This design was run with a modified .lib file in place of the original IHP SG13G2 PDK's. Gate delays, capacitances and power were changed (see the excerpt below), so these are not the results of the original IHP SG13G2. The PDK's .lef, .gds and wire RC files are unchanged.

File: src/rtl/mem_map_pkg.sv
// Shared memory-map definitions: region codes, region bases and the router FSM state type.
package mem_map_pkg;

  localparam int unsigned RAM_STATE = 1;
  localparam int unsigned VGA_STATE = 2;
  localparam int unsigned ERR_STATE = 3;

  localparam logic [31:0] RAM_BASE = 32'h0000_0000;
  localparam logic [31:0] VGA_BASE = 32'h8000_0000;

  typedef enum logic [2:0] {
    IDLE      = 3'd0,
    RAM_WAIT  = 3'd1,
    VGA_ISSUE = 3'd2,
    VGA_CAPT  = 3'd3,
    RESP      = 3'd4
  } router_state_e;

  typedef enum logic [1:0] {
    REGION_RAM = 2'd0,
    REGION_VGA = 2'd1,
    REGION_ERR = 2'd2
  } region_e;

endpackage

File: src/rtl/mem_bus_router_if.sv
// CPU request/response, RAM port and VGA port bundle seen by the router.
interface mem_bus_router_if #(
  parameter int word_width = 32
);

  logic                  req_valid;
  logic                  req_ready;
  logic                  req_we;
  logic [word_width-1:0] req_addr;
  logic [word_width-1:0] req_state;
  logic [word_width-1:0] req_wdata;

  logic                  resp_valid;
  logic [word_width-1:0] resp_rdata;
  logic                  resp_err;

  logic                  ram_req;
  logic                  ram_we;
  logic [word_width-1:0] ram_addr;
  logic [word_width-1:0] ram_wdata;
  logic                  ram_ack;
  logic [word_width-1:0] ram_rdata;

  logic                  vga_en;
  logic                  vga_we;
  logic [word_width-1:0] vga_addr;
  logic [word_width-1:0] vga_wdata;
  logic [word_width-1:0] vga_rdata;

  // The router itself.
  modport slave (
    input  req_valid, req_we, req_addr, req_state, req_wdata,
    input  ram_ack, ram_rdata, vga_rdata,
    output req_ready, resp_valid, resp_rdata, resp_err,
    output ram_req, ram_we, ram_addr, ram_wdata,
    output vga_en, vga_we, vga_addr, vga_wdata
  );

  // The CPU and memories around the router.
  modport master (
    output req_valid, req_we, req_addr, req_state, req_wdata,
    output ram_ack, ram_rdata, vga_rdata,
    input  req_ready, resp_valid, resp_rdata, resp_err,
    input  ram_req, ram_we, ram_addr, ram_wdata,
    input  vga_en, vga_we, vga_addr, vga_wdata
  );

endinterface

File: src/rtl/mem_bus_router_ram_timeout_ctr.sv
// Up-counter bounding how long a RAM request may wait for ram_ack.
module ram_timeout_ctr #(
  parameter int ram_timeout = 16
) (
  input  logic clk,
  input  logic rst_n,
  input  logic clr,
  input  logic en,
  output logic expired
);

  localparam int cw = (ram_timeout > 2) ? $clog2(ram_timeout) : 1;

  logic [cw-1:0] cnt;

  assign expired = (cnt == cw'(ram_timeout - 1));

  // Saturates at the terminal count so a stalled caller never wraps.
  always_ff @(posedge clk) begin
    if (!rst_n) begin
      cnt <= '0;
    end else if (clr) begin
      cnt <= '0;
    end else if (en && !expired) begin
      cnt <= cnt + cw'(1);
    end
  end

endmodule

File: src/rtl/mem_bus_router.sv
// Routes one translated CPU access at a time to RAM (ack handshake, timeout) or the
// VGA framebuffer (fixed 1-cycle read latency) and returns a single-cycle response.
//
//   state     | meaning
//   ----------+------------------------------------------------------------
//   IDLE      | ready for a request; response strobe may be high this cycle
//   RAM_WAIT  | ram_req held, waiting for ram_ack or timeout
//   VGA_ISSUE | vga_en strobe high
//   VGA_CAPT  | capturing vga_rdata
//   RESP      | result latched; resp_valid rises on the next edge
module mem_bus_router
  import mem_map_pkg::*;
#(
  parameter int word_width  = 32,
  parameter int ram_timeout = 16
) (
  input  logic            clk,
  input  logic            rst_n,
  mem_bus_router_if.slave bus
);

  typedef logic [word_width-1:0] word_t;

  router_state_e state, nxt_state;
  region_e       region;

  logic  we_q, nxt_we_q;
  logic  resp_valid_q, nxt_resp_valid;
  logic  resp_err_q, nxt_resp_err;
  word_t resp_rdata_q, nxt_resp_rdata;
  logic  ram_req_q, nxt_ram_req;
  logic  ram_we_q, nxt_ram_we;
  word_t ram_addr_q, nxt_ram_addr;
  word_t ram_wdata_q, nxt_ram_wdata;
  logic  vga_en_q, nxt_vga_en;
  logic  vga_we_q, nxt_vga_we;
  word_t vga_addr_q, nxt_vga_addr;
  word_t vga_wdata_q, nxt_vga_wdata;

  logic ctr_clr, ctr_en, ctr_expired;

  always_comb begin
    region = REGION_ERR;
    if (bus.req_state == word_width'(RAM_STATE)) begin
      region = REGION_RAM;
    end else if (bus.req_state == word_width'(VGA_STATE)) begin
      region = REGION_VGA;
    end
  end

  assign ctr_clr = (state != RAM_WAIT);
  assign ctr_en  = (state == RAM_WAIT) && !bus.ram_ack;

  ram_timeout_ctr #(
    .ram_timeout(ram_timeout)
  ) u_timeout_ctr (
    .clk    (clk),
    .rst_n  (rst_n),
    .clr    (ctr_clr),
    .en     (ctr_en),
    .expired(ctr_expired)
  );

  always_comb begin
    nxt_state      = state;
    nxt_we_q       = we_q;
    nxt_resp_valid = 1'b0;
    nxt_resp_err   = resp_err_q;
    nxt_resp_rdata = resp_rdata_q;
    nxt_ram_req    = ram_req_q;
    nxt_ram_we     = ram_we_q;
    nxt_ram_addr   = ram_addr_q;
    nxt_ram_wdata  = ram_wdata_q;
    nxt_vga_en     = 1'b0;
    nxt_vga_we     = vga_we_q;
    nxt_vga_addr   = vga_addr_q;
    nxt_vga_wdata  = vga_wdata_q;

    case (state)
      IDLE: begin
        if (bus.req_valid) begin
          nxt_we_q = bus.req_we;
          case (region)
            REGION_RAM: begin
              nxt_state     = RAM_WAIT;
              nxt_ram_req   = 1'b1;
              nxt_ram_we    = bus.req_we;
              nxt_ram_addr  = bus.req_addr;
              nxt_ram_wdata = bus.req_wdata;
            end
            REGION_VGA: begin
              nxt_state     = VGA_ISSUE;
              nxt_vga_en    = 1'b1;
              nxt_vga_we    = bus.req_we;
              nxt_vga_addr  = bus.req_addr;
              nxt_vga_wdata = bus.req_wdata;
            end
            default: begin
              nxt_state      = RESP;
              nxt_resp_err   = 1'b1;
              nxt_resp_rdata = '0;
            end
          endcase
        end
      end
      // An ack on the expiry cycle still completes the access normally.
      RAM_WAIT: begin
        if (bus.ram_ack) begin
          nxt_state      = RESP;
          nxt_ram_req    = 1'b0;
          nxt_resp_err   = 1'b0;
          nxt_resp_rdata = we_q ? '0 : bus.ram_rdata;
        end else if (ctr_expired) begin
          nxt_state      = RESP;
          nxt_ram_req    = 1'b0;
          nxt_resp_err   = 1'b1;
          nxt_resp_rdata = '0;
        end
      end
      VGA_ISSUE: begin
        nxt_state = VGA_CAPT;
      end
      VGA_CAPT: begin
        nxt_state      = RESP;
        nxt_resp_err   = 1'b0;
        nxt_resp_rdata = we_q ? '0 : bus.vga_rdata;
      end
      RESP: begin
        nxt_state      = IDLE;
        nxt_resp_valid = 1'b1;
      end
      default: begin
        nxt_state = IDLE;
      end
    endcase
  end

  always_ff @(posedge clk) begin
    if (!rst_n) begin
      state        <= IDLE;
      we_q         <= 1'b0;
      resp_valid_q <= 1'b0;
      resp_err_q   <= 1'b0;
      resp_rdata_q <= '0;
      ram_req_q    <= 1'b0;
      ram_we_q     <= 1'b0;
      ram_addr_q   <= '0;
      ram_wdata_q  <= '0;
      vga_en_q     <= 1'b0;
      vga_we_q     <= 1'b0;
      vga_addr_q   <= '0;
      vga_wdata_q  <= '0;
    end else begin
      state        <= nxt_state;
      we_q         <= nxt_we_q;
      resp_valid_q <= nxt_resp_valid;
      resp_err_q   <= nxt_resp_err;
      resp_rdata_q <= nxt_resp_rdata;
      ram_req_q    <= nxt_ram_req;
      ram_we_q     <= nxt_ram_we;
      ram_addr_q   <= nxt_ram_addr;
      ram_wdata_q  <= nxt_ram_wdata;
      vga_en_q     <= nxt_vga_en;
      vga_we_q     <= nxt_vga_we;
      vga_addr_q   <= nxt_vga_addr;
      vga_wdata_q  <= nxt_vga_wdata;
    end
  end

  assign bus.req_ready  = (state == IDLE);
  assign bus.resp_valid = resp_valid_q;
  assign bus.resp_err   = resp_err_q;
  assign bus.resp_rdata = resp_rdata_q;
  assign bus.ram_req    = ram_req_q;
  assign bus.ram_we     = ram_we_q;
  assign bus.ram_addr   = ram_addr_q;
  assign bus.ram_wdata  = ram_wdata_q;
  assign bus.vga_en     = vga_en_q;
  assign bus.vga_we     = vga_we_q;
  assign bus.vga_addr   = vga_addr_q;
  assign bus.vga_wdata  = vga_wdata_q;

endmodule

File: src/flat_wrapper.sv
// flat-port wrapper written by rule: the top's interface ports become plain ports
module mem_bus_router_flat import mem_map_pkg::*;
#(
  parameter int word_width  = 32,
  parameter int ram_timeout = 16
)
  (clk, rst_n, bus_req_valid, bus_req_we, bus_req_addr, bus_req_state, bus_req_wdata, bus_ram_ack, bus_ram_rdata, bus_vga_rdata, bus_req_ready, bus_resp_valid, bus_resp_rdata, bus_resp_err, bus_ram_req, bus_ram_we, bus_ram_addr, bus_ram_wdata, bus_vga_en, bus_vga_we, bus_vga_addr, bus_vga_wdata);
  mem_bus_router_if #(.word_width(word_width)) bus_i ();
  input  logic clk;
  input  logic rst_n;
  input wire logic [$bits(bus_i.req_valid)-1:0] bus_req_valid;
  input wire logic [$bits(bus_i.req_we)-1:0] bus_req_we;
  input wire logic [$bits(bus_i.req_addr)-1:0] bus_req_addr;
  input wire logic [$bits(bus_i.req_state)-1:0] bus_req_state;
  input wire logic [$bits(bus_i.req_wdata)-1:0] bus_req_wdata;
  input wire logic [$bits(bus_i.ram_ack)-1:0] bus_ram_ack;
  input wire logic [$bits(bus_i.ram_rdata)-1:0] bus_ram_rdata;
  input wire logic [$bits(bus_i.vga_rdata)-1:0] bus_vga_rdata;
  output wire logic [$bits(bus_i.req_ready)-1:0] bus_req_ready;
  output wire logic [$bits(bus_i.resp_valid)-1:0] bus_resp_valid;
  output wire logic [$bits(bus_i.resp_rdata)-1:0] bus_resp_rdata;
  output wire logic [$bits(bus_i.resp_err)-1:0] bus_resp_err;
  output wire logic [$bits(bus_i.ram_req)-1:0] bus_ram_req;
  output wire logic [$bits(bus_i.ram_we)-1:0] bus_ram_we;
  output wire logic [$bits(bus_i.ram_addr)-1:0] bus_ram_addr;
  output wire logic [$bits(bus_i.ram_wdata)-1:0] bus_ram_wdata;
  output wire logic [$bits(bus_i.vga_en)-1:0] bus_vga_en;
  output wire logic [$bits(bus_i.vga_we)-1:0] bus_vga_we;
  output wire logic [$bits(bus_i.vga_addr)-1:0] bus_vga_addr;
  output wire logic [$bits(bus_i.vga_wdata)-1:0] bus_vga_wdata;
  assign bus_i.req_valid = bus_req_valid;
  assign bus_i.req_we = bus_req_we;
  assign bus_i.req_addr = bus_req_addr;
  assign bus_i.req_state = bus_req_state;
  assign bus_i.req_wdata = bus_req_wdata;
  assign bus_i.ram_ack = bus_ram_ack;
  assign bus_i.ram_rdata = bus_ram_rdata;
  assign bus_i.vga_rdata = bus_vga_rdata;
  assign bus_req_ready = bus_i.req_ready;
  assign bus_resp_valid = bus_i.resp_valid;
  assign bus_resp_rdata = bus_i.resp_rdata;
  assign bus_resp_err = bus_i.resp_err;
  assign bus_ram_req = bus_i.ram_req;
  assign bus_ram_we = bus_i.ram_we;
  assign bus_ram_addr = bus_i.ram_addr;
  assign bus_ram_wdata = bus_i.ram_wdata;
  assign bus_vga_en = bus_i.vga_en;
  assign bus_vga_we = bus_i.vga_we;
  assign bus_vga_addr = bus_i.vga_addr;
  assign bus_vga_wdata = bus_i.vga_wdata;
  mem_bus_router #(.word_width(word_width), .ram_timeout(ram_timeout)) u_core (.clk(clk), .rst_n(rst_n), .bus(bus_i));
endmodule
File: config.mk
export PLATFORM = ihp-sg13g2
export DESIGN_NAME = mem_bus_router_flat
export DESIGN_NICKNAME = d
export VERILOG_FILES = /design/src/rtl/mem_map_pkg.sv /design/src/rtl/mem_bus_router_if.sv /design/src/rtl/mem_bus_router_ram_timeout_ctr.sv /design/src/rtl/mem_bus_router.sv /design/src/flat_wrapper.sv
export SDC_FILE = /design/constraint.sdc
export NUM_CORES = 1
export LEC_CHECK = 0
export BUFFER_PORTS_ARGS = -buffer_cell sg13g2_buf_2
export CORE_ASPECT_RATIO = 1.75
export CORE_MARGIN = 20
export CORE_UTILIZATION = 30
export CTS_CLUSTER_DIAMETER = 40
export CTS_CLUSTER_SIZE = 5
export DETAILED_ROUTE_END_ITERATION = 10
export LIB_FILES = /design/modified/sg13g2_stdcell_typ_1p20V_25C.lib
export PLACE_DENSITY = 0.62
export SYNTH_ARGS = -nofsm -noshare
export SYNTH_HDL_FRONTEND = slang
export SYNTH_SLANG_ARGS = --single-unit
File: constraint.sdc
create_clock -name clk -period 4.45 [get_ports clk]
set_input_delay 0.89 -clock clk [delete_from_list [all_inputs] [get_ports clk]]
set_output_delay 0.89 -clock clk [all_outputs]
set_load 0.01 [all_outputs]
File: ihp-sg13g2_excerpts/config.mk
# Some lines of ihp-sg13g2/config.mk
# The design's config.mk overrides what is set with ?=.
export DONT_USE_CELLS += \
sg13g2_lgcp_1 \
sg13g2_sighold \
sg13g2_slgcp_1 \
sg13g2_dfrbp_2
export CORE_MARGIN ?= 17.5
export PLACE_DENSITY ?= 0.65
export MIN_ROUTING_LAYER    ?= Metal2
export MAX_ROUTING_LAYER    ?= Metal5
File: ihp-sg13g2_excerpts/tech.lef
# Some lines of ihp-sg13g2/lef/sg13g2_tech.lef
LAYER Metal1
  TYPE ROUTING ;
  DIRECTION HORIZONTAL ;
  PITCH 0.42 ;
  WIDTH 0.16 ;
END Metal1
LAYER Metal2
  TYPE ROUTING ;
  DIRECTION VERTICAL ;
  PITCH 0.48 ;
  WIDTH 0.20 ;
END Metal2
LAYER Metal3
  TYPE ROUTING ;
  DIRECTION HORIZONTAL ;
  PITCH 0.42 ;
  WIDTH 0.20 ;
END Metal3
LAYER Metal4
  TYPE ROUTING ;
  DIRECTION VERTICAL ;
  PITCH 0.48 ;
  WIDTH 0.20 ;
END Metal4
LAYER Metal5
  TYPE ROUTING ;
  DIRECTION HORIZONTAL ;
  PITCH 0.42 ;
  WIDTH 0.20 ;
END Metal5
# Some lines of ihp-sg13g2/lef/sg13g2_stdcell.lef
SITE CoreSite
  CLASS CORE ;
  SIZE 0.48 BY 3.78 ;
END CoreSite
File: ihp-sg13g2_excerpts/setRC.tcl
# Some lines of ihp-sg13g2/setRC.tcl
# Resistance in kohm and capacitance in pF, per um of wire. Final timing uses extracted values instead.
set_layer_rc -layer Metal2 -resistance 2.53519E-03 -capacitance 1.69121E-04
set_layer_rc -layer Metal3 -resistance 1.54329E-03 -capacitance 1.82832E-04
set_layer_rc -layer Metal4 -resistance 6.31424E-04 -capacitance 1.66454E-04
set_layer_rc -layer Metal5 -resistance 6.84051E-04 -capacitance 8.57431E-05
set_wire_rc -signal -resistance 2.07259E-03 -capacitance 1.73072E-04
set_wire_rc -clock -resistance 2.48603E-03 -capacitance 1.44812E-04
File: ihp-sg13g2_excerpts/modified/cells.lib
/* modified .lib (not the original values) */
/* An excerpt, not the whole library; the values are the modified ones that the flow read. It holds,
   for a selection of cell families, the type with the most instances after synthesis. Some cells of
   the worst setup path after layout are included. Delay tables are given for some arcs of that
   path, cut to the rows and columns near its slews and loads. Where several tables fit an arc's
   edges, the slowest sets its delay; tables that set no delay on this path are left out. Further
   tables are examples, with their first few index points only. Everything else is left out. */
/* /design/modified/sg13g2_stdcell_typ_1p20V_25C.lib (modified) */
library (sg13g2_stdcell_typ_1p20V_25C) {
  delay_model : table_lookup;
  capacitive_load_unit (1,pf);
  leakage_power_unit : "1pW";
  time_unit : "1ns";
  voltage_unit : "1V";
  nom_voltage : 1.2;
  power_lut_template (POWER_7x7ds1) {
    variable_1 : input_transition_time;
    variable_2 : total_output_net_capacitance;
  }
  lu_table_template (TIMING_DELAY_7x7ds1) {
    variable_1 : input_net_transition;
    variable_2 : total_output_net_capacitance;
  }
  power_lut_template (passive_POWER_7x1ds1) {
    variable_1 : input_transition_time;
  }
  cell (sg13g2_a21oi_1) {
    area : 9.072;
    cell_leakage_power : 58.3833;
    pin (Y) {
      direction : "output";
      function : "!((A1*A2)+B1)";
      timing () {
        related_pin : "A1";
        timing_sense : negative_unate;
        timing_type : combinational;
        cell_rise (TIMING_DELAY_7x7ds1) {
          index_1 ("0.0186, 0.0966");
          index_2 ("0.001, 0.0234, 0.039");
          values ( \
            "0.0375282, 0.142962, 0.214989", \
            "0.0581182, 0.16893, 0.241295" \
          );
        }
      }
    }
    pin (A1) {
      direction : "input";
      capacitance : 0.00388796;
    }
    pin (A2) {
      direction : "input";
      capacitance : 0.00393384;
    }
    pin (B1) {
      direction : "input";
      capacitance : 0.00371299;
    }
  }
  cell (sg13g2_and2_1) {
    area : 9.072;
    cell_leakage_power : 48.1635;
    pin (X) {
      direction : "output";
      function : "(A*B)";
      internal_power () {
        related_pin : "B";
        rise_power (POWER_7x7ds1) {
          index_1 ("0.0186, 0.0966");
          index_2 ("0.001, 0.0234");
          values ( \
            "0.00889983, 0.00935822", \
            "0.00861905, 0.00902938" \
          );
        }
      }
    }
    pin (A) {
      direction : "input";
      capacitance : 0.00373756;
    }
    pin (B) {
      direction : "input";
      capacitance : 0.0037281;
    }
  }
  cell (sg13g2_and3_2) {
    area : 12.7008;
    pin (X) {
      direction : "output";
      function : "(A*B*C)";
      timing () {
        related_pin : "C";
        timing_sense : positive_unate;
        timing_type : combinational;
        cell_rise (TIMING_DELAY_7x7ds1) {
          index_1 ("0.0966, 0.174, 0.3294, 0.6408");
          index_2 ("0.001, 0.0468");
          values ( \
            "0.176738, 0.278411", \
            "0.202824, 0.305914", \
            "0.244004, 0.350976", \
            "0.306977, 0.420342" \
          );
        }
      }
    }
    pin (A) {
      direction : "input";
      capacitance : 0.00375506;
    }
    pin (B) {
      direction : "input";
      capacitance : 0.00371022;
    }
    pin (C) {
      direction : "input";
      capacitance : 0.00371592;
    }
  }
  cell (sg13g2_buf_1) {
    area : 7.2576;
    cell_leakage_power : 51.849;
    pin (X) {
      direction : "output";
      function : "A";
    }
    pin (A) {
      direction : "input";
      capacitance : 0.00332718;
    }
  }
  cell (sg13g2_buf_2) {
    area : 9.072;
    pin (X) {
      direction : "output";
      function : "A";
      timing () {
        related_pin : "A";
        timing_sense : positive_unate;
        timing_type : combinational;
        cell_fall (TIMING_DELAY_7x7ds1) {
          index_1 ("0.0186, 0.0966, 0.174, 0.3294, 0.6408");
          index_2 ("0.001, 0.0468, 0.078, 0.1296");
          values ( \
            "0.0567744, 0.113988, 0.146667, 0.200122", \
            "0.0905157, 0.148939, 0.181696, 0.235119", \
            "0.112699, 0.172894, 0.205793, 0.259207", \
            "0.143996, 0.208615, 0.241461, 0.294814", \
            "0.186343, 0.259055, 0.292809, 0.345543" \
          );
        }
      }
    }
    pin (A) {
      direction : "input";
      capacitance : 0.00385031;
    }
  }
  cell (sg13g2_dfrbpq_1) {
    area : 48.9888;
    cell_leakage_power : 224.627;
    pin (Q) {
      direction : "output";
      function : "IQ";
      timing () {
        related_pin : "CLK";
        timing_sense : non_unate;
        timing_type : rising_edge;
        cell_rise (TIMING_DELAY_7x7ds1) {
          index_1 ("0.0186, 0.0966");
          index_2 ("0.001, 0.0234, 0.039");
          values ( \
            "0.214147, 0.303532, 0.362875", \
            "0.26562, 0.355792, 0.415294" \
          );
        }
      }
    }
    pin (CLK) {
      direction : "input";
      capacitance : 0.0034898;
      internal_power () {
        rise_power (passive_POWER_7x1ds1) {
          index_1 ("0.0186, 0.0966");
          values ( \
            "0.0165702, 0.0159907" \
          );
        }
      }
    }
    pin (D) {
      direction : "input";
      capacitance : 0.00178872;
    }
    pin (RESET_B) {
      direction : "input";
      capacitance : 0.00640919;
    }
    ff (IQ,IQN) {
      clear : "RESET_B'";
      clocked_on : "CLK";
      next_state : "D";
    }
  }
  cell (sg13g2_inv_1) {
    area : 5.4432;
    cell_leakage_power : 28.3514;
    pin (Y) {
      direction : "output";
      function : "!(A)";
      timing () {
        related_pin : "A";
        timing_sense : negative_unate;
        timing_type : combinational;
        cell_rise (TIMING_DELAY_7x7ds1) {
          index_1 ("0.0186, 0.0966, 0.174");
          index_2 ("0.001, 0.0234");
          values ( \
            "0.0189195, 0.0781051", \
            "0.0366467, 0.117189", \
            "0.0455026, 0.148148" \
          );
        }
      }
    }
    pin (A) {
      direction : "input";
      capacitance : 0.00344094;
    }
  }
  cell (sg13g2_mux2_1) {
    area : 18.144;
    cell_leakage_power : 110.853;
    pin (X) {
      direction : "output";
      function : "(!S*A0)+(S*A1)";
      timing () {
        related_pin : "S";
        timing_sense : negative_unate;
        timing_type : combinational;
        when : "(A0 * !A1)";
        cell_rise (TIMING_DELAY_7x7ds1) {
          index_1 ("0.0966, 0.174, 0.3294");
          index_2 ("0.001, 0.0234, 0.039");
          values ( \
            "0.122068, 0.178931, 0.214763", \
            "0.13905, 0.195892, 0.231659", \
            "0.163154, 0.220049, 0.255866" \
          );
        }
      }
      internal_power () {
        related_pin : "S";
        rise_power (POWER_7x7ds1) {
          index_1 ("0.0186, 0.0966");
          index_2 ("0.001, 0.0234");
          values ( \
            "0.0148859, 0.0155101", \
            "0.0147361, 0.0153286" \
          );
        }
      }
    }
    pin (A0) {
      direction : "input";
      capacitance : 0.00375374;
    }
    pin (A1) {
      direction : "input";
      capacitance : 0.00389422;
    }
    pin (S) {
      direction : "input";
      capacitance : 0.00681792;
    }
  }
  cell (sg13g2_nand4_1) {
    area : 10.8864;
    cell_leakage_power : 32.9658;
    pin (Y) {
      direction : "output";
      function : "!(A*B*C*D)";
      timing () {
        related_pin : "A";
        timing_sense : negative_unate;
        timing_type : combinational;
        cell_fall (TIMING_DELAY_7x7ds1) {
          index_1 ("0.0966, 0.174");
          index_2 ("0.001, 0.0234, 0.039");
          values ( \
            "0.0791196, 0.256026, 0.372842", \
            "0.0966178, 0.287608, 0.405159" \
          );
        }
      }
    }
    pin (A) {
      direction : "input";
      capacitance : 0.00289974;
    }
    pin (B) {
      direction : "input";
      capacitance : 0.00304044;
    }
    pin (C) {
      direction : "input";
      capacitance : 0.00305936;
    }
    pin (D) {
      direction : "input";
      capacitance : 0.00302933;
    }
  }
  cell (sg13g2_nor2_1) {
    area : 7.2576;
    cell_leakage_power : 30.6817;
    pin (Y) {
      direction : "output";
      function : "!(A+B)";
    }
    pin (A) {
      direction : "input";
      capacitance : 0.00374004;
    }
    pin (B) {
      direction : "input";
      capacitance : 0.00359044;
    }
  }
  cell (sg13g2_nor4_1) {
    area : 10.8864;
    pin (Y) {
      direction : "output";
      function : "!(A+B+C+D)";
      timing () {
        related_pin : "A";
        timing_sense : negative_unate;
        timing_type : combinational;
        cell_rise (TIMING_DELAY_7x7ds1) {
          index_1 ("0.0186, 0.0966");
          index_2 ("0.001, 0.0234, 0.039");
          values ( \
            "0.155266, 0.512687, 0.7584", \
            "0.189156, 0.547622, 0.793957" \
          );
        }
      }
    }
    pin (A) {
      direction : "input";
      capacitance : 0.0036737;
    }
    pin (B) {
      direction : "input";
      capacitance : 0.00369369;
    }
    pin (C) {
      direction : "input";
      capacitance : 0.00365597;
    }
    pin (D) {
      direction : "input";
      capacitance : 0.00348409;
    }
  }
  cell (sg13g2_o21ai_1) {
    area : 9.072;
    cell_leakage_power : 69.652;
    pin (Y) {
      direction : "output";
      function : "!((A1+A2)*B1)";
      timing () {
        related_pin : "A1";
        timing_sense : negative_unate;
        timing_type : combinational;
        cell_rise (TIMING_DELAY_7x7ds1) {
          index_1 ("0.0186, 0.0966");
          index_2 ("0.001, 0.0234, 0.039");
          values ( \
            "0.0808782, 0.270589, 0.400491", \
            "0.115371, 0.309799, 0.440043" \
          );
        }
      }
    }
    pin (A1) {
      direction : "input";
      capacitance : 0.00343898;
    }
    pin (A2) {
      direction : "input";
      capacitance : 0.00340741;
    }
    pin (B1) {
      direction : "input";
      capacitance : 0.00327382;
    }
  }
  cell (sg13g2_or2_1) {
    area : 9.072;
    cell_leakage_power : 81.5754;
    pin (X) {
      direction : "output";
      function : "(A+B)";
      timing () {
        related_pin : "A";
        timing_sense : positive_unate;
        timing_type : combinational;
        cell_rise (TIMING_DELAY_7x7ds1) {
          index_1 ("0.0186, 0.0966, 0.174");
          index_2 ("0.001, 0.0234, 0.039");
          values ( \
            "0.0546757, 0.118671, 0.160801", \
            "0.0907245, 0.155227, 0.197409", \
            "0.113972, 0.179318, 0.22146" \
          );
        }
      }
    }
    pin (A) {
      direction : "input";
      capacitance : 0.00246875;
    }
    pin (B) {
      direction : "input";
      capacitance : 0.00229712;
    }
  }
  cell (sg13g2_tiehi) {
    area : 7.2576;
    cell_leakage_power : 22.6458;
    pin (L_HI) {
      direction : "output";
      function : "1";
    }
  }
  cell (sg13g2_xnor2_1) {
    area : 14.5152;
    cell_leakage_power : 105.174;
    pin (Y) {
      direction : "output";
      function : "!(A^B)";
      timing () {
        related_pin : "A";
        timing_sense : non_unate;
        timing_type : combinational;
        cell_rise (TIMING_DELAY_7x7ds1) {
          index_1 ("0.0186, 0.0966");
          index_2 ("0.001, 0.0234");
          values ( \
            "0.0505884, 0.173366", \
            "0.0762022, 0.203282" \
          );
        }
      }
    }
    pin (A) {
      direction : "input";
      capacitance : 0.0069148;
    }
    pin (B) {
      direction : "input";
      capacitance : 0.00625862;
    }
  }
}
# results with the modified .lib
After elaboration in Yosys (flattened, before gate mapping)
Cells that the tools add are included.
Word-level totals
  register bits: 174
  input bits: 165
  output and inout bits: 167
  logic and storage cells: 72
Operators by class
  $add $sub $neg: 1
  equality and inequality tests: 13
  multiplexer cells: 26
  bitwise operators: 1
  reduce and logical (&&, ||, !) cells: 17
Operators by type and width (number)
  $mux W32: 6
  $pmux W32 S3: 1
  $eq A32 B1 Y1 const B: 1
  $eq A32 B2 Y1 const B: 1
  $pmux W3 S4: 1
  $mux W1: 10
  $mux W3: 3
  $reduce_and A3 Y1: 3
  $reduce_and A4 Y1: 2
  $eq A3 B2 Y1 const B: 2
  $pmux W3 S2: 1
  $add A4 B1 Y4 const B: 1
  $eq A4 B4 Y1 const B: 1
  $mux W2: 2
  $ne A2 B2 Y1 const B: 2
  $reduce_and A2 Y1: 2
  $reduce_or A2 Y1: 2
  $eq A3 B1 Y1 const B: 1
  $eq A3 B3 Y1 const B: 1
  $logic_not A3 Y1: 1
  $ne A3 B1 Y1 const B: 1
  $ne A3 B3 Y1 const B: 1
  $pmux W1 S3: 1
  $reduce_bool A3 Y1: 1
  other kinds (8): 10

Logic depth before layout (Yosys ltp)
  depth in word-level cells: 8
  mapped depth: 9
  mapped depth without buffers: 4

Hierarchy
From an unflattened synthesis, not the netlist that was laid out.
Unflattened totals
  cells, all modules: 913
  area, all modules: 15482.3 um2
By module, submodules not included
  mem_bus_router: times used 1, cells an instance 891, area each 15132.1 um2, sequential area each 8328.1 um2
  ram_timeout_ctr: times used 1, cells an instance 22, area each 350.2 um2, sequential area each 196.0 um2

Worst setup path after synthesis
OpenSTA, ideal clock, no wires.
  path type: input port to flip-flop
  from: input port bus_req_state[5]
  to: register u_core.ram_addr_q[11] (netlist: u_core.bus.ram_addr[11])
  library setup time: 0.160 ns
  arrival: 1.902 ns
  required time: 4.290 ns
  path slack: 2.388 ns
  cell stages on the path: 8
  buffers on the path: 4
  cell sequence: nor4_2 > and4_1 > buf_4 > nand4_1 > buf_4 > buf_16 > buf_16 > mux2_1
Between the ends
  cells in the longest elaborated chain, start to end: 5
  elaborated cells on any way between the ends: 6
  classes of those cells: 2 x eq/ne; 2 x mux; 2 x reduce/logical
RTL lines
  start: declaration: RTL line flat_wrapper.sv:14  | input wire logic [$bits(bus_i.req_state)-1:0] bus_req_state;
  $eq A32 B2 Y1: RTL line mem_bus_router.sv:46  | end else if (bus.req_state == word_width'(VGA_STATE)) begin
  $mux W2: RTL line mem_bus_router.sv:46
  $mux W2 (*): RTL line mem_bus_router.sv:44  | if (bus.req_state == word_width'(RAM_STATE)) begin
  $logic_not A2 Y1 (*): RTL line mem_bus_router.sv:83  | case (region)
  $reduce_and A3 Y1 (no source line) (*)
  end signal: assignment: RTL line mem_bus_router.sv:161  | ram_addr_q <= nxt_ram_addr;
  end: declaration: RTL line mem_bus_router.sv:33  | word_t ram_addr_q, nxt_ram_addr;
Every way passes the cells marked *; elsewhere a longest branch is shown, timed or not.
A chain may end at the register's enable or synchronous reset.

Worst setup path after layout
  from: input port bus_req_state[29]
  to: register u_core.ram_addr_q[20] (netlist: u_core.bus.ram_addr[20])
The elaborated chain is that of the path after synthesis.

Use of the excerpt's cells after synthesis
Instances and area
  and2_1: number 264, total area 2395.0 um2
  dfrbpq_1: number 174, total area 8524.1 um2
  mux2_1: number 131, total area 2376.9 um2
  o21ai_1: number 65, total area 589.7 um2
  buf_1: number 61, total area 442.7 um2
  inv_1: number 40, total area 217.7 um2
  nand4_1: number 39, total area 424.6 um2
  nor2_1: number 37, total area 268.5 um2
  nor4_1: number 8, total area 87.1 um2
  a21oi_1: number 8, total area 72.6 um2
  buf_2: number 8, total area 72.6 um2
  or2_1: number 2, total area 18.1 um2
  xnor2_1: number 1, total area 14.5 um2
  and3_2: number 1, total area 12.7 um2
  tiehi: number 1, total area 7.3 um2
  other types (15): number 110, total area 1560.4 um2
  total: number 950, total area 17084.4 um2

Cell delays on the worst setup path of the routed design
Extracted parasitics: loads include the wires, and delays are computed at the effective capacitance, not at the whole load.
Launch
  path type: input port to flip-flop
  arrival at the input port: 0.8900 ns
Arc by arc
  buf_2: timing arc A->X, transitions fall->fall, input wire delay 0.0001 ns, input slew 0.0002 ns, fanout 1, output load 0.0097 pF, arc delay 0.0596 ns
  nor4_1: timing arc A->Y, transitions fall->rise, input wire delay 0.0002 ns, input slew 0.0250 ns, fanout 1, output load 0.0052 pF, arc delay 0.2256 ns
  and3_2: timing arc C->X, transitions rise->rise, input wire delay 0.0000 ns, input slew 0.2001 ns, fanout 2, output load 0.0118 pF, arc delay 0.2342 ns
  buf_1: timing arc A->X, transitions rise->rise, input wire delay 0.0002 ns, input slew 0.0637 ns, fanout 8, output load 0.0324 pF, arc delay 0.1486 ns
  nand4_1: timing arc A->Y, transitions rise->fall, input wire delay 0.0002 ns, input slew 0.1280 ns, fanout 5, output load 0.0344 pF, arc delay 0.3508 ns
  buf_1: timing arc A->X, transitions fall->fall, input wire delay 0.0015 ns, input slew 0.3779 ns, fanout 8, output load 0.0641 pF, arc delay 0.2713 ns
  buf_2: timing arc A->X, transitions fall->fall, input wire delay 0.0008 ns, input slew 0.1892 ns, fanout 8, output load 0.0771 pF, arc delay 0.2069 ns
  buf_1: timing arc A->X, transitions fall->fall, input wire delay 0.0024 ns, input slew 0.1184 ns, fanout 7, output load 0.0597 pF, arc delay 0.2127 ns
  mux2_1: timing arc S->X, transitions fall->rise, input wire delay 0.0008 ns, input slew 0.1757 ns, fanout 1, output load 0.0045 pF, arc delay 0.1482 ns
At the end point
  arrival: 2.7541 ns
  required time: 4.5998 ns
  path slack: 1.8456 ns

# results with the modified .lib
==> flow_metrics.py <==
metrics = {
    "yosys": {
        "ys_top_cells_by_count": "264 x sg13g2_and2_1, 174 x sg13g2_dfrbpq_1, 131 x sg13g2_mux2_1, 65 x sg13g2_o21ai_1, 61 x sg13g2_buf_1",
        "number_of_warning_messages_in_the_yosys_log": 1,
        "syn_avg_cell_area_um2": 17.98,
        "syn-instance-count": 950,
        "synthMostInstantiatedCell": "sg13g2_and2_1",
        "post_synth_num_cell_types": 30,
        "yosysTopAreaCell": "sg13g2_dfrbpq_1",
        "ys_top_cells_by_area": "sg13g2_dfrbpq_1 50%, sg13g2_and2_1 14%, sg13g2_mux2_1 14%",
        "dominantRegCellSynth": "sg13g2_dfrbpq_1",
        "ys_ff_latch": 174,
        "synth_sequential_area_ratio_pct": 49.89,
        "syn_area_mm2": 0.01708,
        "synth_largest_type_area_fraction_pct": 49.89,
    },
    "detailed_routing": {
        "detailroute.wirelength.metal3_um": 21480,
        "routed_wl_um": 42820,
        "vias_post_dr": 8021,
        "dr_wl_metal4_um": 623,
        "drtPass1Iterations": 4,
        "route.layer.metal2.wl_um": 20720,
        "route.top_layer_used": "Metal4",
        "drc": 0,
        "initialDrtViolationCount": 417,
        "route.detailed.wl_per_inst_um": 27.79,
        "final_antenna_net_count": 0,
        "drt-vias-per-instance": 5.205,
    },
    "clock_network": {
        "cts-hold-fix-buffers": 0,
        "cts_made_buffers": 49,
        "insertion_delay_ns": 0.32,
        "clock_sink_count": 174,
        "h_tree_levels": 5,
        "path_clk_slew_ns": 0.02,
        "max-clock-path-buffers": 3,
        "cts_repair_resize_count": 0,
        "cts_tree": "built",
        "cts_post_setup_buffers_inserted": 0,
        "cts-root-buf": "sg13g2_buf_16",
    },
    "status": {
        "run_status": "finished with violations",
        "failed_checks": "max-fanout violations",
    },
    "place": {
        "io_buffer_count": 331,
        "hpwl_um": 35670,
        "gp_routability_congestion": 0.6005,
        "placed_cells_incl_taps": 1478,
    },
    "grt": {
        "track_usage_pct": 7.200,
        "grt_first_pass_wirelength_um": 62900,
        "pin_count_of_the_biggest_net_entering_global_routing": 17,
        "overflow": 0,
        "antenna_found_initial": 0,
        "first_global_vias": 8705,
    },
    "setup_path": {
        "max_fo_critical_path": 8,
        "worst_path_max_delay_cell": "sg13g2_nand4_1",
        "start_kind": "input port",
        "timing.critical_path.arrival_ns": 2.75,
        "critical_path.endpoint_type": "register",
        "start_of_the_worst_register_to_register_path": "u_core.state[2]",
        "timing.critical_path.required_ns": 4.60,
        "critPathLaunch": "bus_req_state[29]",
        "crit_top_cell": "sg13g2_buf_1",
        "worstSetupPathType": "in2reg",
        "crit_path_max_incr_delay_ns": 0.35,
        "path_cells": "buf_2 -> nor4_1 -> and3_2 -> buf_1 -> nand4_1 -> buf_1 -> buf_2 -> buf_1 -> mux2_1",
    },
    "pwr": {
        "worst_ir_drop_vdd_mv": 2.022,
        "reg_power_share_pct": 51.0,
        "power.clock.fraction_pct": 44.9,
        "switching_share_pct": 14.94,
        "static-leakage-power_nw": 864.9,
        "internal_power_mw": 5.381,
        "report.power.total_mw": 6.327,
        "power.net_switching_mw": 0.9453,
        "pwr-share-comb_pct": 4.1,
        "cellPowerDensity_mw_per_mm2": 268.9,
    },
    "timing": {
        "final_min_period_over_clock_period_pct": 58.52,
        "setup_repair_after_global_routing_missed_its_margin": "no",
        "clock.fmax_ghz": 0.3840,
        "timing.setup.tns_ns": 0,
        "finalClockSkew_ns": 0.01309,
        "max_slew_margin_pct": 71.35,
        "timing.final.hold_violations": 0,
        "finalCriticalPeriod_ns": 2.604,
        "finalSetupViolCount": 0,
        "pins_over_their_fanout_limit": 1,
        "worst_pin_slew_ns": 0.7183,
        "final_max_slew_viol_count": 0,
    },
    "floorplanning": {
        "start_util_pct": 30.62,
        "die_h_um": 355.7,
        "fp.dieW_um": 220.4,
        "core.rowCount": 82,
        "io_pins": 332,
        "num_tap_cells": 0,
        "floorplan.die_area_mm2": 0.07839,
        "floorplan.core_area_mm2": 0.05579,
    },
    "layout": {
        "layout.cells.non_filler": 1541,
        "syn2layout_area_growth_pct": 37.73,
        "final_layout_size_suffix_gt1_share_pct": 26.09,
        "num-nets-final": 1694,
        "n_antenna_cell": 0,
    },
    "job": {
        "max_cap_viol_count": 0,
    },
    "hold_path": {
        "worst_hold_startpoint": "u_core.u_timeout_ctr.cnt[3]",
        "hold_class": "reg2reg",
    },
}
stage by stage:
| step | setup slack (ns) | util, % | hold slack, ns | area, um^2 |
|---|---|---|---|---|
| floorplan | 2.388 | - | 0.3571 | 18340 |
| detailed placement | 1.490 | 37.96 | 0.3778 | 21180 |
| global route | 1.740 | 42.18 | 0.4203 | 23530 |
| CTS | 1.845 | 42.18 | 0.3865 | 23530 |
| finish | 1.846 | 42.18 | 0.3897 | 23530 |
| global placement | 1.547 | 37.96 | 0.3767 | 21180 |
area by class of cell:
class,count,area (um^2)
fillers,3421,32260
repair buffers,441,3807
multi-input cells,649,7370
clock buffers,63,2350
tie cells,174,1263
flip-flops and latches,174,8524
inverters,40,217.7
routing by layer:
| metal | track usage, % | up-vias |
|---|---|---|
| Metal5 | 0 | - |
| Metal3 | 12.69 | 93 |
| Metal4 | 0.05011 | 0 |
| Metal2 | 16.39 | 3577 |
| Metal1 | - | 4351 |
power by group through the flow:
stage          clock (mW)  sequential, mW  combinational, mW
3_5_place_dp            0            3.25              0.257
5_1_grt              2.96            3.23              0.285
2_1_floorplan           0            3.25              0.146
4_1_cts              2.89            3.22              0.258
3_3_place_gp            0            3.25              0.255
6_report             2.84            3.23              0.259
worst max-delay path, delay by kind of cell:
family / cells / cell delay (ns)
buf+inv: 5 / 0.90
simple gates: 3 / 0.81
mux: 1 / 0.15
flip-flops by register name, indices dropped and copies added, names as in the netlist:
name	count
u_core.bus.vga_wdata	32
u_core.bus.ram_we	1
u_core.bus.resp_valid	1
u_core.bus.ram_addr	32
u_core.bus.resp_rdata	32
u_core.state	3
u_core.bus.ram_req	1
u_core.bus.vga_addr	32
u_core.bus.vga_we	1
u_core.u_timeout_ctr.cnt	4
u_core.bus.vga_en	1
u_core.bus.ram_wdata	32
u_core.bus.resp_err	1
u_core.we_q	1
cell usage in the layout, fill, tap and decap left out, types with 4 or more instances in the layout:
master	n
sg13g2_buf_16	49
sg13g2_dfrbpq_1	174
sg13g2_mux2_1	131
sg13g2_and2_1	264
sg13g2_nand3_1	33
sg13g2_and4_1	37
sg13g2_nand4_1	39
sg13g2_nor4_1	8
sg13g2_buf_1	107
sg13g2_o21ai_1	65
sg13g2_a21oi_1	8
sg13g2_nand2b_1	5
sg13g2_nor2_1	37
sg13g2_tiehi	174
sg13g2_buf_2	348
sg13g2_nor2b_1	4
sg13g2_inv_1	40
worst paths after layout:
check / to / slack (ns) / cells past startpoint
hold / removal: u_core.u_timeout_ctr.cnt[3] / 0.39 / 2
hold reg to reg: u_core.u_timeout_ctr.cnt[3] / 0.39 / 2
setup / recovery: u_core.bus.ram_addr[20] / 1.85 / 9
setup reg to reg: u_core.bus.ram_addr[20] / 2.09 / 8
kinds of logic (layout without fill, tap and decap cells):
group	after synthesis	after routing	share of synthesized area (%)
xor+xnor	2	2	0.1699
mux	131	131	13.91
compound gates	75	75	4.036
other cells	1	174	0.04248
flops	174	174	49.89
simple gates	441	441	25.02
buf+inv	126	544	6.924
No activity file was read; power rests on OpenSTA's default activity.
